### src/rtl/lsu_pkg.sv
// Shared constants for the load/store unit: address map, funct3 codes,
// size masks and the region enum used by the decoder.
package lsu_pkg;

    // I/O pages, matched against addr[31:12]
    localparam logic [19:0] PG_LEDR  = 20'h10000;
    localparam logic [19:0] PG_LEDG  = 20'h10001;
    localparam logic [19:0] PG_HEXL  = 20'h10002;
    localparam logic [19:0] PG_HEXH  = 20'h10003;
    localparam logic [19:0] PG_LCD   = 20'h10004;
    localparam logic [19:0] PG_SW    = 20'h10010;
    localparam logic [19:0] PG_BTN   = 20'h10011;

    // RV32I width/sign codes
    localparam logic [2:0] F3_LB  = 3'b000;
    localparam logic [2:0] F3_LH  = 3'b001;
    localparam logic [2:0] F3_LW  = 3'b010;
    localparam logic [2:0] F3_LBU = 3'b100;
    localparam logic [2:0] F3_LHU = 3'b101;

    // Byte-lane masks before any lane shift
    localparam logic [3:0] MASK_B = 4'b0001;
    localparam logic [3:0] MASK_H = 4'b0011;
    localparam logic [3:0] MASK_W = 4'b1111;

    typedef enum logic [3:0] {
        REG_NONE,
        REG_DMEM,
        REG_LEDR,
        REG_LEDG,
        REG_HEXL,
        REG_HEXH,
        REG_LCD,
        REG_SW,
        REG_BTN
    } region_e;

    // Region from the upper 20 address bits; DMEM is the whole low 64 KiB.
    function automatic region_e decode_region(input logic [19:0] page);
        region_e r;
        r = REG_NONE;
        if (page[19:4] == 16'h0000) begin
            r = REG_DMEM;
        end else begin
            case (page)
                PG_LEDR: r = REG_LEDR;
                PG_LEDG: r = REG_LEDG;
                PG_HEXL: r = REG_HEXL;
                PG_HEXH: r = REG_HEXH;
                PG_LCD:  r = REG_LCD;
                PG_SW:   r = REG_SW;
                PG_BTN:  r = REG_BTN;
                default: r = REG_NONE;
            endcase
        end
        return r;
    endfunction

    // Size mask for a funct3 code; zero marks an invalid code.
    function automatic logic [3:0] size_mask(input logic [2:0] f3);
        logic [3:0] m;
        case (f3)
            F3_LB, F3_LBU: m = MASK_B;
            F3_LH, F3_LHU: m = MASK_H;
            F3_LW:         m = MASK_W;
            default:       m = 4'b0000;
        endcase
        return m;
    endfunction

endpackage

### src/rtl/lsu_ld_ext.sv
// Load data alignment: shift the selected word right by the byte lane, then
// sign- or zero-extend to 32 bits according to funct3.
module lsu_ld_ext
    import lsu_pkg::*;
(
    input  logic [31:0] word,
    input  logic [1:0]  lane,
    input  logic [2:0]  funct3,
    output logic [31:0] data
);

    logic [31:0] shifted;

    assign shifted = word >> {lane, 3'b000};

    // Extension per access width and signedness
    always_comb begin
        data = shifted;
        case (funct3)
            F3_LB:   data = {{24{shifted[7]}}, shifted[7:0]};
            F3_LH:   data = {{16{shifted[15]}}, shifted[15:0]};
            F3_LBU:  data = {24'h000000, shifted[7:0]};
            F3_LHU:  data = {16'h0000, shifted[15:0]};
            F3_LW:   data = shifted;
            default: data = shifted;
        endcase
    end

endmodule

### src/rtl/lsu.sv
// Load/store unit: decodes core accesses into data memory or memory-mapped
// I/O, drives the memory port, owns the I/O output registers and input
// synchronisers, and returns extended load data one cycle after the request.
//
// Request/response: i_lsu_wren / i_lsu_rden are single-cycle requests that
// are always accepted (no ready). The response for a request in cycle N is
// a one-cycle pulse in N+1: o_ld_valid for a completed load, o_misalign for
// a rejected access; neither pulses for a completed store. o_ld_data holds
// its value between loads.
module lsu
    import lsu_pkg::*;
(
    input  logic        i_clk,
    input  logic        i_reset,
    input  logic [31:0] i_lsu_addr,
    input  logic [31:0] i_st_data,
    input  logic [2:0]  i_funct3,
    input  logic        i_lsu_wren,
    input  logic        i_lsu_rden,
    output logic [31:0] o_ld_data,
    output logic        o_ld_valid,
    output logic        o_misalign,
    output logic [15:0] o_mem_addr,
    output logic [31:0] o_mem_wdata,
    output logic [3:0]  o_mem_mask,
    output logic        o_mem_wren,
    input  logic [31:0] i_mem_rdata,
    input  logic [31:0] i_io_sw,
    input  logic [3:0]  i_io_btn,
    output logic [31:0] o_io_ledr,
    output logic [31:0] o_io_ledg,
    output logic [55:0] o_io_hex,
    output logic [31:0] o_io_lcd
);

    region_e     region;
    logic [3:0]  mask;
    logic [1:0]  lane;
    logic        is_io;
    logic        f3_bad;
    logic        io_misalign;
    logic        reject;
    logic        io_wr;
    logic [3:0]  io_mask;
    logic [31:0] io_wdata;
    logic        ld_fire;
    logic [31:0] ld_word;
    logic [31:0] ld_ext_data;

    logic [31:0] sw_meta;
    logic [31:0] sw_sync;
    logic [3:0]  btn_meta;
    logic [3:0]  btn_sync;

    assign region = decode_region(i_lsu_addr[31:12]);
    assign mask   = size_mask(i_funct3);
    assign lane   = i_lsu_addr[1:0];
    assign is_io  = (region != REG_DMEM) && (region != REG_NONE);
    assign f3_bad = (mask == 4'b0000);

    // I/O registers are word-wide: halves must stay inside, words aligned.
    // DMEM handles unaligned accesses itself.
    assign io_misalign = is_io && (((mask == MASK_H) && i_lsu_addr[0]) ||
                                   ((mask == MASK_W) && (lane != 2'b00)));
    assign reject = f3_bad || io_misalign;

    // Memory port: data and mask stay lane-0 aligned; memory places them at addr.
    assign o_mem_addr  = i_lsu_addr[15:0];
    assign o_mem_wdata = i_st_data;
    assign o_mem_mask  = mask;
    assign o_mem_wren  = i_lsu_wren && (region == REG_DMEM) && !reject;

    // I/O strobes: shift mask and data up to the addressed lane.
    assign io_wr    = i_lsu_wren && is_io && !reject;
    assign io_mask  = mask << lane;
    assign io_wdata = i_st_data << {lane, 3'b000};

    // A store wins over a simultaneous load.
    assign ld_fire = i_lsu_rden && !i_lsu_wren && !reject;

    // Select the 32-bit word the load reads from
    always_comb begin
        ld_word = 32'h0000_0000;
        case (region)
            REG_DMEM: ld_word = i_mem_rdata;
            REG_LEDR: ld_word = o_io_ledr;
            REG_LEDG: ld_word = o_io_ledg;
            REG_HEXL: ld_word = {1'b0, o_io_hex[27:21], 1'b0, o_io_hex[20:14],
                                 1'b0, o_io_hex[13:7],  1'b0, o_io_hex[6:0]};
            REG_HEXH: ld_word = {1'b0, o_io_hex[55:49], 1'b0, o_io_hex[48:42],
                                 1'b0, o_io_hex[41:35], 1'b0, o_io_hex[34:28]};
            REG_LCD:  ld_word = o_io_lcd;
            REG_SW:   ld_word = sw_sync;
            REG_BTN:  ld_word = {28'h0000000, btn_sync};
            default:  ld_word = 32'h0000_0000;
        endcase
    end

    // Memory returns lane 0 at the address, so only I/O words need shifting.
    lsu_ld_ext u_ld_ext (
        .word   (ld_word),
        .lane   (is_io ? lane : 2'b00),
        .funct3 (i_funct3),
        .data   (ld_ext_data)
    );

    // I/O output registers, byte-lane writes; HEX keeps 7 bits per digit
    always_ff @(posedge i_clk) begin
        if (i_reset) begin
            o_io_ledr <= '0;
            o_io_ledg <= '0;
            o_io_hex  <= '0;
            o_io_lcd  <= '0;
        end else if (io_wr) begin
            for (int b = 0; b < 4; b++) begin
                if (io_mask[b]) begin
                    case (region)
                        REG_LEDR: o_io_ledr[8*b +: 8]     <= io_wdata[8*b +: 8];
                        REG_LEDG: o_io_ledg[8*b +: 8]     <= io_wdata[8*b +: 8];
                        REG_LCD:  o_io_lcd[8*b +: 8]      <= io_wdata[8*b +: 8];
                        REG_HEXL: o_io_hex[7*b +: 7]      <= io_wdata[8*b +: 7];
                        REG_HEXH: o_io_hex[7*(b+4) +: 7]  <= io_wdata[8*b +: 7];
                        default:  ;
                    endcase
                end
            end
        end
    end

    // Two-flop synchronisers for the asynchronous switch and button inputs
    always_ff @(posedge i_clk) begin
        if (i_reset) begin
            sw_meta  <= '0;
            sw_sync  <= '0;
            btn_meta <= '0;
            btn_sync <= '0;
        end else begin
            sw_meta  <= i_io_sw;
            sw_sync  <= sw_meta;
            btn_meta <= i_io_btn;
            btn_sync <= btn_meta;
        end
    end

    // Registered load result and response pulses
    always_ff @(posedge i_clk) begin
        if (i_reset) begin
            o_ld_data  <= '0;
            o_ld_valid <= 1'b0;
            o_misalign <= 1'b0;
        end else begin
            o_ld_valid <= ld_fire;
            o_misalign <= (i_lsu_wren || i_lsu_rden) && reject;
            if (ld_fire) begin
                o_ld_data <= ld_ext_data;
            end
        end
    end

endmodule

### config.mk
export PLATFORM = ihp-sg13g2
export DESIGN_NAME = lsu
export DESIGN_NICKNAME = d
export VERILOG_FILES = /design/src/rtl/lsu_pkg.sv /design/src/rtl/lsu_ld_ext.sv /design/src/rtl/lsu.sv
export SDC_FILE = /design/constraint.sdc
export NUM_CORES = 1
export LEC_CHECK = 0
export BUFFER_PORTS_ARGS = -buffer_cell sg13g2_buf_4
export CAP_MARGIN = 15
export CORE_MARGIN = 18
export CORE_UTILIZATION = 45
export DETAILED_ROUTE_END_ITERATION = 10
export PLACE_DENSITY = 0.7
export SLEW_MARGIN = 20
export SYNTH_ARGS = -nofsm -noshare
export SYNTH_HDL_FRONTEND = slang
export SYNTH_SLANG_ARGS = --single-unit
export TNS_END_PERCENT = 30
### constraint.sdc
create_clock -name i_clk -period 2 [get_ports i_clk]
set_clock_uncertainty 0.05 [all_clocks]
set_input_delay 0.2 -clock i_clk [delete_from_list [all_inputs] [get_ports i_clk]]
set_output_delay 0.2 -clock i_clk [all_outputs]
set_load 0.01 [all_outputs]
==> results.sh, run 1 <==
export IMPL_status="complete, no violations"
export IMPL_critical_path_class="primary input to flop"
export IMPL_setup_viol=0
export IMPL_drt_pass1_iterations=5
export IMPL_path_clk_slew_ns=0.02
export IMPL_yosys_most_used_dff="dfrbpq_1"
export IMPL_drv_slew=0
export IMPL_grt_pass1_vias=13200
export IMPL_yosysWarnings=1
export IMPL_finalNetCount=2347
export IMPL_cts_sinks=258
export IMPL_rows=61
export IMPL_vias=13200
export IMPL_yosysSeqAreaShare_pct=50.8
export IMPL_drc=0
export IMPL_synthToLayoutAreaGrowth_pct=40.5
export IMPL_syn_cell_area_sq_um=24900
export IMPL_drv_fanout=0
export IMPL_setup_tns_final_ns=0
export IMPL_cts_tree="built"
export IMPL_holdPathStages=3
export IMPL_leakage_nw=1460
export IMPL_cp_start_kind="primary input"
export IMPL_synth_distinct_cells=33
export IMPL_final_common_cell="buf_4"
export IMPL_worstPathRequired_ns=2.14
export IMPL_die_area_sq_um=73500
export IMPL_io_buffers=357
export IMPL_drt_initial_drc_count=1038
export IMPL_critPathMaxFanout=8
export IMPL_ioPinCount=378
export IMPL_cpLargestDelayFamily="buffers and inverters"
export IMPL_hold_path_class="primary input to flop"
export IMPL_max_freq_ghz=0.559
export IMPL_tightest_slew_ns=0.496
export IMPL_grt_start_max_net_pins=9
export IMPL_clock_latency_ns=0.32
export IMPL_cts_htree_levels=3
export IMPL_clk_path_buf_depth=3
export IMPL_powerDensity_nw_per_um2=369
export IMPL_hpwl_um=62200
export IMPL_drive_gt1_share_pct=21.3
export IMPL_antenna_found_initial=0
export IMPL_cts_buffers=42
export IMPL_diodes=0
export IMPL_critPathMaxStageDelay_ns=0.21
export IMPL_ir_drop_mv=14.2
export IMPL_cp_arrival_ns=1.92
export IMPL_initial_core_util_pct=46.0
export IMPL_critical_path_slowest_cell="buf_1"
export IMPL_period_minus_slack_ns=1.79
export IMPL_place_congestion=0.578
export IMPL_ys_seq_elements=258
export IMPL_fin_crit_sh_pct=89.4
export IMPL_final_core_util_pct=64.6
export IMPL_fp_dieW_um=271
export IMPL_end_kind="flop"
export IMPL_cp_common_cell="buf_1"
export IMPL_vias_per_cell=5.97
export IMPL_relSlewSlack_pct=80.2
export IMPL_drv_cap=0
export IMPL_mostFrequentLayoutCells="buf_4 (365), dfrbpq_1 (258), tiehi (258)"
export IMPL_die_y_um=271
export IMPL_dpl_cell_area_sq_um=32300
export IMPL_crit_buf_inv=6
export IMPL_root_buffer="buf_8"
export IMPL_hold_violations=0
export IMPL_track_usage_pct=13.0
export IMPL_wirelength_um=74500
export IMPL_tap_cells=0
export IMPL_drt_antenna_violating_nets=0
export IMPL_path_depth=12
export IMPL_postLayoutCellArea_sq_um=35000
export IMPL_crit_chain="buf_4, nor4_2, nand3_1, buf_1, nor2_1, buf_1, buf_1, nand4_1, buf_2, buf_1, nand3_1, o21ai_1"
export IMPL_grt_pass1_wl_um=107000
export IMPL_wl_per_cell_um=33.6
export IMPL_synthCells=1479
export IMPL_ff2ff_path_depth=7
export IMPL_grt_ovfl_total=0
export IMPL_syn_area_per_cell_sq_um=16.8
export IMPL_rsz0062_at_grt="false"
export IMPL_core_sq_um=54100
-- Yosys cell counts (4+ instances only) --
cell type | instances | area (sq um)
nor3_2 | 4 | 65.3
nand2b_1 | 42 | 381
dfrbpq_1 | 258 | 12600
nand4_1 | 17 | 185
nor3_1 | 11 | 99.8
buf_2 | 45 | 408
or4_1 | 6 | 87.1
nand3_1 | 115 | 1040
buf_4 | 8 | 116
inv_1 | 16 | 87.1
a21o_1 | 6 | 76.2
mux2_1 | 83 | 1510
mux4_1 | 16 | 610
nor2_1 | 44 | 319
nand2_1 | 139 | 1010
a22oi_1 | 74 | 803
a221oi_1 | 13 | 189
or2_1 | 11 | 99.8
and3_1 | 9 | 114
and4_1 | 9 | 131
a21oi_1 | 99 | 898
nor4_2 | 6 | 131
buf_1 | 135 | 980
and2_1 | 47 | 426
o21ai_1 | 149 | 1350
or3_1 | 6 | 76.2
nor2b_1 | 100 | 907
-- where the power goes --
| part | switching [W] | internal [W] |
|---|---|---|
| Clock | 0.00162 | 0.00329 |
| Combinational | 0.000449 | 0.000408 |
| Sequential | 0.0000287 | 0.00710 |
| Total | 0.00210 | 0.0108 |
-- area by class of cell --
class,instances,area (sq um)
clock buffers,50,2070
fillers,2714,19200
inverters,16,87.1
multi-input cells,1014,10600
flip-flops and latches,258,12600
tie cells,258,1870
repair buffers,618,7700
-- sequential cells by signal, indices dropped and copies added (netlist names) --
signal,cells
btn_meta,4
btn_sync,4
o_io_hex,56
o_io_lcd,32
o_io_ledg,32
o_io_ledr,32
o_ld_data,32
o_ld_valid,1
o_misalign,1
sw_meta,32
sw_sync,32
-- kinds of logic after synthesis --
logic type / synth area share (%)
AOI/OAI and AO/OA: 13.3
and+or+nand+nor: 20.8
buffers and inverters: 6.58
DFF: 50.8
other: 0.0292
muxes: 8.50
-- worst paths after layout --
check	startpoint	to	slack [ns]
hold reg to reg	sw_meta[29]	sw_sync[29]	0.20
setup / recovery	i_lsu_addr[20]	o_io_ledg[18]	0.21
hold / removal	i_lsu_rden	o_misalign	0.05
setup reg to reg	o_io_ledg[23]	o_ld_data[15]	0.34
-- what timing repair did --
item,CTS,global route
resized for setup,0,0
setup buffers,0,0
hold buffers,36,0
endpoints found under the hold margin,36,0
-- stage by stage --
step           std cells  total power, W  hold slack (ns)  worst slack, ns
2_1_floorplan       1736         0.00758            0.196            0.323
3_3_place_gp        2128         0.00797            0.198          -0.0443
3_5_place_dp        2128         0.00798            0.198          -0.0695
4_1_cts             2214          0.0129           0.0198            0.260
5_1_grt             2214          0.0132           0.0413            0.102
6_report            2214          0.0129           0.0548            0.212
-- routing by layer --
metal / track usage, % / wire (um) / vias up / share of wire [%]
Metal5: 0.122 / 251 / - / 0.34
Metal3: 20.2 / 32300 / 479 / 43
Metal2: 31.7 / 37500 / 6161 / 50
Metal4: 1.12 / 4380 / 14 / 5.9
Metal1: - / - / 6558 / -
-- worst min-delay path: cells and delay by family --
family	cells	cell delay [ns]
buf+inv	1	0.06
simple gates	1	0.04
compound gates	1	0.08
Power figures use the tool's default switching activity.
==> run 2: changes to the inputs <==
--- a/config.mk
+++ b/config.mk
@@ -11,6 +11,7 @@
 export CORE_UTILIZATION = 45
 export DETAILED_ROUTE_END_ITERATION = 10
 export PLACE_DENSITY = 0.7
+export RECOVER_POWER = 100
 export SLEW_MARGIN = 20
 export SYNTH_ARGS = -nofsm -noshare
 export SYNTH_HDL_FRONTEND = slang
==> run 2 against run 1 <==
Compared with the run above:
- fmax is 4.3% lower
- worst hold slack better by 0.0040 ns
- final area is 3.5% lower
- critical path depth is 2 lower
- sequential share of layout area is 1.3 points higher
- setup slack lost 0.081 ns
- clock power barely moved
- sequential power barely moved
- critical endpoint is now o_ld_data[15]
- largest power group unchanged
==> results.sh, run 2 (synthesized netlist as in run 1, its figures left out) <==
export IMPL_synthToLayoutAreaGrowth_pct=35.6
export IMPL_hpwl_um=62200
export IMPL_finalNetCount=2347
export IMPL_clk_path_buf_depth=3
export IMPL_rows=61
export IMPL_drv_cap=0
export IMPL_leakage_nw=1470
export IMPL_mostFrequentLayoutCells="buf_1 (342), dfrbpq_1 (258), tiehi (258)"
export IMPL_drv_slew=0
export IMPL_wirelength_um=74500
export IMPL_wl_per_cell_um=33.6
export IMPL_max_flop_register="o_io_hex"
export IMPL_rsz0062_at_grt="false"
export IMPL_root_buffer="buf_8"
export IMPL_postLayoutCellArea_sq_um=33700
export IMPL_setup_tns_final_ns=0
export IMPL_setup_viol=0
export IMPL_end_kind="flop"
export IMPL_dpl_cell_area_sq_um=32300
export IMPL_cts_buffers=42
export IMPL_cp_common_cell="nor2_1"
export IMPL_critical_path_slowest_cell="nor2_1"
export IMPL_vias_per_cell=6.00
export IMPL_ioPinCount=378
export IMPL_crit_chain="buf_4, nor4_2, nand3_1, buf_1, nor2_1, nand2_1, mux4_1, o21ai_1, a21oi_1, nor2_1"
export IMPL_dp_cells=2128
export IMPL_antenna_found_initial=0
export IMPL_relSlewSlack_pct=80.0
export IMPL_ctsResizeCount=0
export IMPL_grt_ovfl_total=0
export IMPL_cts_sinks=258
export IMPL_tightest_slew_ns=0.500
export IMPL_cp_arrival_ns=2.01
export IMPL_drt_pass1_iterations=5
export IMPL_hold_violations=0
export IMPL_cts_tree="built"
export IMPL_die_area_sq_um=73500
export IMPL_ir_drop_mv=7.41
export IMPL_final_common_cell="buf_1"
export IMPL_core_sq_um=54100
export IMPL_drv_fanout=0
export IMPL_cp_start_kind="primary input"
export IMPL_grt_pass1_wl_um=107000
export IMPL_multi_input_area_sq_um=10600
export IMPL_layoutNonFillerInstCount=2214
export IMPL_powerDensity_nw_per_um2=381
export IMPL_period_minus_slack_ns=1.87
export IMPL_clock_latency_ns=0.32
export IMPL_place_congestion=0.578
export IMPL_track_usage_pct=13.0
export IMPL_fp_dieW_um=271
export IMPL_grt_start_max_net_pins=9
export IMPL_largest_reg_flops=56
export IMPL_critical_path_class="primary input to flop"
export IMPL_grt_pass1_vias=13200
export IMPL_critPathMaxStageDelay_ns=0.33
export IMPL_drive_gt1_share_pct=9.94
export IMPL_hold_path_class="primary input to flop"
export IMPL_worstPathRequired_ns=2.14
export IMPL_cts_setup_buffers=0
export IMPL_ff_latch_area_sq_um=12600
export IMPL_drt_antenna_violating_nets=0
export IMPL_tap_cells=0
export IMPL_total_power_w=0.0128
export IMPL_die_y_um=271
export IMPL_diodes=0
export IMPL_fillCellCount=2836
export IMPL_path_clk_slew_ns=0.02
export IMPL_critPathMaxFanout=7
export IMPL_max_freq_ghz=0.535
export IMPL_initial_core_util_pct=46.0
export IMPL_fin_hold_ws_ns=0.0587
export IMPL_cts_htree_levels=3
export IMPL_drc=0
export IMPL_fin_crit_sh_pct=93.4
export IMPL_drt_initial_drc_count=1039
export IMPL_status="complete, no violations"
export IMPL_io_buffers=357
export IMPL_vias=13300
-- run 2: cell types whose count changed in the layout (fill, tap and decap cells not counted) --
cell / before / now
buf_4: 365 / 132
buf_1: 174 / 342
dlygate4sd2_1: 0 / 79
buf_2: 32 / 22
buf_8: 20 / 16
nor2_1: 44 / 46
nor2_2: 2 / 0
nor3_1: 11 / 12
nor3_2: 4 / 3
nor4_1: 3 / 4
nor4_2: 6 / 5
-- run 2: final timing paths --
check / slack (ns) / cells past startpoint / start / end
worst min register to register: 0.20 / 1 / sw_meta[29] / sw_sync[29]
worst max-delay path: 0.13 / 10 / i_lsu_addr[20] / o_ld_data[15]
worst min-delay path: 0.06 / 3 / i_lsu_rden / o_misalign
worst max register to register: 0.35 / 9 / o_io_lcd[23] / o_ld_data[21]
-- run 2: critical path: cells and delay by family --
| family | cells | cell delay [ns] |
|---|---|---|
| AOI/OAI and AO/OA | 2 | 0.38 |
| buffers and inverters | 2 | 0.25 |
| muxes | 1 | 0.26 |
| and+or+nand+nor | 5 | 0.91 |
-- run 2: cell type report --
cell class / count / area share [%]
sequential: 258 / 37.5
multi-input combinational: 1014 / 31.3
timing repair buffer: 618 / 19.3
clock buffer: 50 / 6.14
tie: 258 / 5.55
inverter: 16 / 0.258
-- run 2: routing by layer --
layer / up-vias / wire, um / track usage [%]
Metal1: 6564 / - / -
Metal2: 6163 / 37100 / 31.7
Metal3: 518 / 32300 / 20.2
Metal4: 33 / 4810 / 1.12
Metal5: - / 332 / 0.122
-- run 2: power by group --
group	switching, W	internal, W
sequential	0.0000259	0.00710
clock	0.00162	0.00329
combinational	0.000445	0.000368
total	0.00209	0.0108
-- run 2: timing repair --
item                                    4_1_cts  5_1_grt
endpoints found under the setup margin        0        0
hold buffers                                 36        0
hold endpoints to repair                     36        0
-- run 2: stage by stage --
stage / setup slack, ns / utilization [%]
after floorplan: 0.323 / -
after global placement: -0.0443 / 59.7
after detailed placement: -0.0695 / 59.7
after CTS: 0.260 / 64.6
after global routing: 0.0532 / 62.3
final: 0.132 / 62.3
==> run 3: changes to the inputs <==
--- a/config.mk
+++ b/config.mk
@@ -15,5 +15,6 @@
 export SLEW_MARGIN = 20
 export SYNTH_ARGS = -nofsm -noshare
 export SYNTH_HDL_FRONTEND = slang
+export SYNTH_HIERARCHICAL = 1
 export SYNTH_SLANG_ARGS = --single-unit
 export TNS_END_PERCENT = 30
==> run 3 against run 2 <==
Compared with the run above:
- core utilization decreased by 0.85 points
- die area is 2.1% higher
- fmax shrank 3.1%
- critical path depth rose by 4
- global-route usage decreased by 0.81 points
- clock power about the same
- combinational power fell by 15%
- register-to-register slack better by 0.02 ns
- clock-buffer cell count stayed put
- critical path type unchanged
- critical endpoint is now o_ld_data[3]
- largest power group unchanged
- highest routed layer unchanged
==> results.sh, run 3 <==
export IMPL_yosys_most_used_dff="dfrbpq_1"
export IMPL_synthToLayoutAreaGrowth_pct=34.4
export IMPL_synth_common_cells="nor2b_1 (287), dfrbpq_1 (258), mux2_1 (238)"
export IMPL_root_buffer="buf_8"
export IMPL_synth_distinct_cells=34
export IMPL_drv_fanout=0
export IMPL_yosysWarnings=4
export IMPL_tap_cells=0
export IMPL_cts_buffers=42
export IMPL_grt_pass1_vias=12500
export IMPL_drv_cap=0
export IMPL_largest_reg_flops=56
export IMPL_hold_path_class="primary input to flop"
export IMPL_drt_pass1_iterations=5
export IMPL_pre_cts_ws_ns=-0.190
export IMPL_yosysSeqAreaShare_pct=49.6
export IMPL_diodes=0
export IMPL_leakage_nw=1570
export IMPL_relSlewSlack_pct=78.0
export IMPL_fillCellCount=2881
export IMPL_powerDensity_nw_per_um2=371
export IMPL_drive_gt1_share_pct=11.4
export IMPL_clk_path_buf_depth=3
export IMPL_cp_common_cell="buf_2"
export IMPL_place_congestion=0.608
export IMPL_setup_slack_ns=0.0726
export IMPL_vias=12200
export IMPL_fin_hold_ws_ns=0.0328
export IMPL_syn_cell_area_sq_um=25500
export IMPL_drc=0
export IMPL_core_sq_um=55700
export IMPL_initial_core_util_pct=45.8
export IMPL_track_usage_pct=12.2
export IMPL_cts_sinks=258
export IMPL_cp_start_kind="primary input"
export IMPL_max_freq_ghz=0.519
export IMPL_setup_viol=0
export IMPL_cp_arrival_ns=2.06
export IMPL_max_flop_register="o_io_hex"
export IMPL_cts_tree="built"
export IMPL_antenna_found_initial=0
export IMPL_fp_dieW_um=274
export IMPL_critPathMaxStageDelay_ns=0.18
export IMPL_critical_path_slowest_cell="nor4_1"
export IMPL_hpwl_um=59100
export IMPL_drt_antenna_violating_nets=0
export IMPL_final_core_util_pct=61.5
export IMPL_wirelength_um=71900
export IMPL_io_buffers=357
export IMPL_wl_per_cell_um=33.8
export IMPL_crit_chain="buf_4, nor3_1, nand2_1, nor4_1, buf_2, and2_1, buf_2, buf_4, buf_2, buf_1, a21oi_1, a21oi_1, nor2b_1, mux2_1"
export IMPL_grt_pass1_wl_um=102000
export IMPL_end_kind="flop"
export IMPL_status="complete, no violations"
export IMPL_postLayoutCellArea_sq_um=34200
export IMPL_die_y_um=274
export IMPL_multi_input_area_sq_um=11100
export IMPL_dpl_cell_area_sq_um=32700
export IMPL_path_clk_slew_ns=0.03
export IMPL_grt_ovfl_total=0
export IMPL_cts_htree_levels=3
export IMPL_dp_cells=2038
export IMPL_synthTopCellsByArea="dfrbpq_1 (50%), mux2_1 (17%), nor2b_1 (10%)"
export IMPL_tightest_slew_ns=0.552
export IMPL_critical_path_class="primary input to flop"
export IMPL_fin_crit_sh_pct=96.4
export IMPL_final_common_cell="buf_1"
export IMPL_clock_latency_ns=0.31
export IMPL_layoutNonFillerInstCount=2125
export IMPL_period_minus_slack_ns=1.93
export IMPL_die_area_sq_um=75100
export IMPL_vias_per_cell=5.72
export IMPL_cpLargestDelayFamily="simple AND/OR/NAND/NOR gates"
export IMPL_syn_area_per_cell_sq_um=18.2
export IMPL_yosys_area_top_type="dfrbpq_1"
export IMPL_rsz0062_at_grt="false"
export IMPL_synth_most_common_cell="nor2b_1"
export IMPL_mostFrequentLayoutCells="buf_1 (299), nor2b_1 (286), dfrbpq_1 (258), tiehi (258), mux2_1 (238)"
export IMPL_ys_seq_elements=258
export IMPL_rows=62
export IMPL_finalNetCount=2258
export IMPL_crit_buf_inv=6
export IMPL_synthCells=1397
export IMPL_ff_latch_area_sq_um=12600
export IMPL_critPathMaxFanout=8
export IMPL_worstPathRequired_ns=2.14
export IMPL_drt_initial_drc_count=737
export IMPL_synth_top_area_share_pct=49.6
export IMPL_grt_start_max_net_pins=9
export IMPL_ir_drop_mv=8.44
export IMPL_ioPinCount=378
export IMPL_drv_slew=0
export IMPL_hold_violations=0
run 3: area by class of cell:
| type | instances | share of cell area [%] |
|---|---|---|
| inverter | 17 | 0.276 |
| timing repair buffer | 590 | 19.0 |
| clock buffer | 50 | 6.05 |
| multi-input combinational | 952 | 32.3 |
| sequential | 258 | 36.9 |
| tie | 258 | 5.47 |
run 3: per-stage QoR:
step                power, W  setup TNS, ns
floorplan            0.00749              0
global placement     0.00779          -3.40
detailed placement   0.00780          -4.35
CTS                   0.0127              0
global route          0.0130              0
finish                0.0127              0
run 3: where the power goes:
group          internal [W]  total (W)  switching, W
registers           0.00706    0.00708     0.0000160
clock network       0.00329    0.00492       0.00163
logic              0.000332   0.000692      0.000360
run 3: cell families after synthesis:
| kind of cell | count (synthesis) | share of synthesized area (%) |
|---|---|---|
| other cells | 1 | 0.0285 |
| compound gates | 165 | 6.48 |
| simple gates | 546 | 19.9 |
| flops | 258 | 49.6 |
| buf+inv | 186 | 6.79 |
| mux | 241 | 17.2 |
run 3: path summary, 6_finish.rpt:
| kind | slack, ns | from | depth (start not counted) | end |
|---|---|---|---|---|
| worst max-delay path | 0.07 | i_lsu_addr[29] | 14 | o_ld_data[3] |
| worst min-delay path | 0.03 | i_lsu_rden | 3 | o_misalign |
| worst max register to register | 0.37 | o_io_ledr[15] | 11 | o_ld_data[16] |
| worst min register to register | 0.20 | sw_meta[9] | 1 | sw_sync[9] |
run 3: tightest hold or removal path, cell delays in order:
cell and delay (ns):
buf_4 0.06, nor2_1 0.05, nor3_1 0.04
run 3: repair_timing:
action / 4_1_cts / 5_1_grt
setup endpoints to repair: 0 / 10
resized for setup: 0 / 2
setup buffers: 0 / 1
endpoints found under the hold margin: 36 / 0
hold buffers: 36 / 0
run 3: routing by layer:
layer | share of wire [%] | vias to the layer above | global-route usage (%) | routed length [um]
Metal5 | 0.81 | - | 0.208 | 580
Metal4 | 3.8 | 36 | 0.465 | 2760
Metal3 | 43 | 349 | 19.0 | 31000
Metal2 | 52 | 5649 | 30.2 | 37500
Metal1 | - | 6123 | - | -
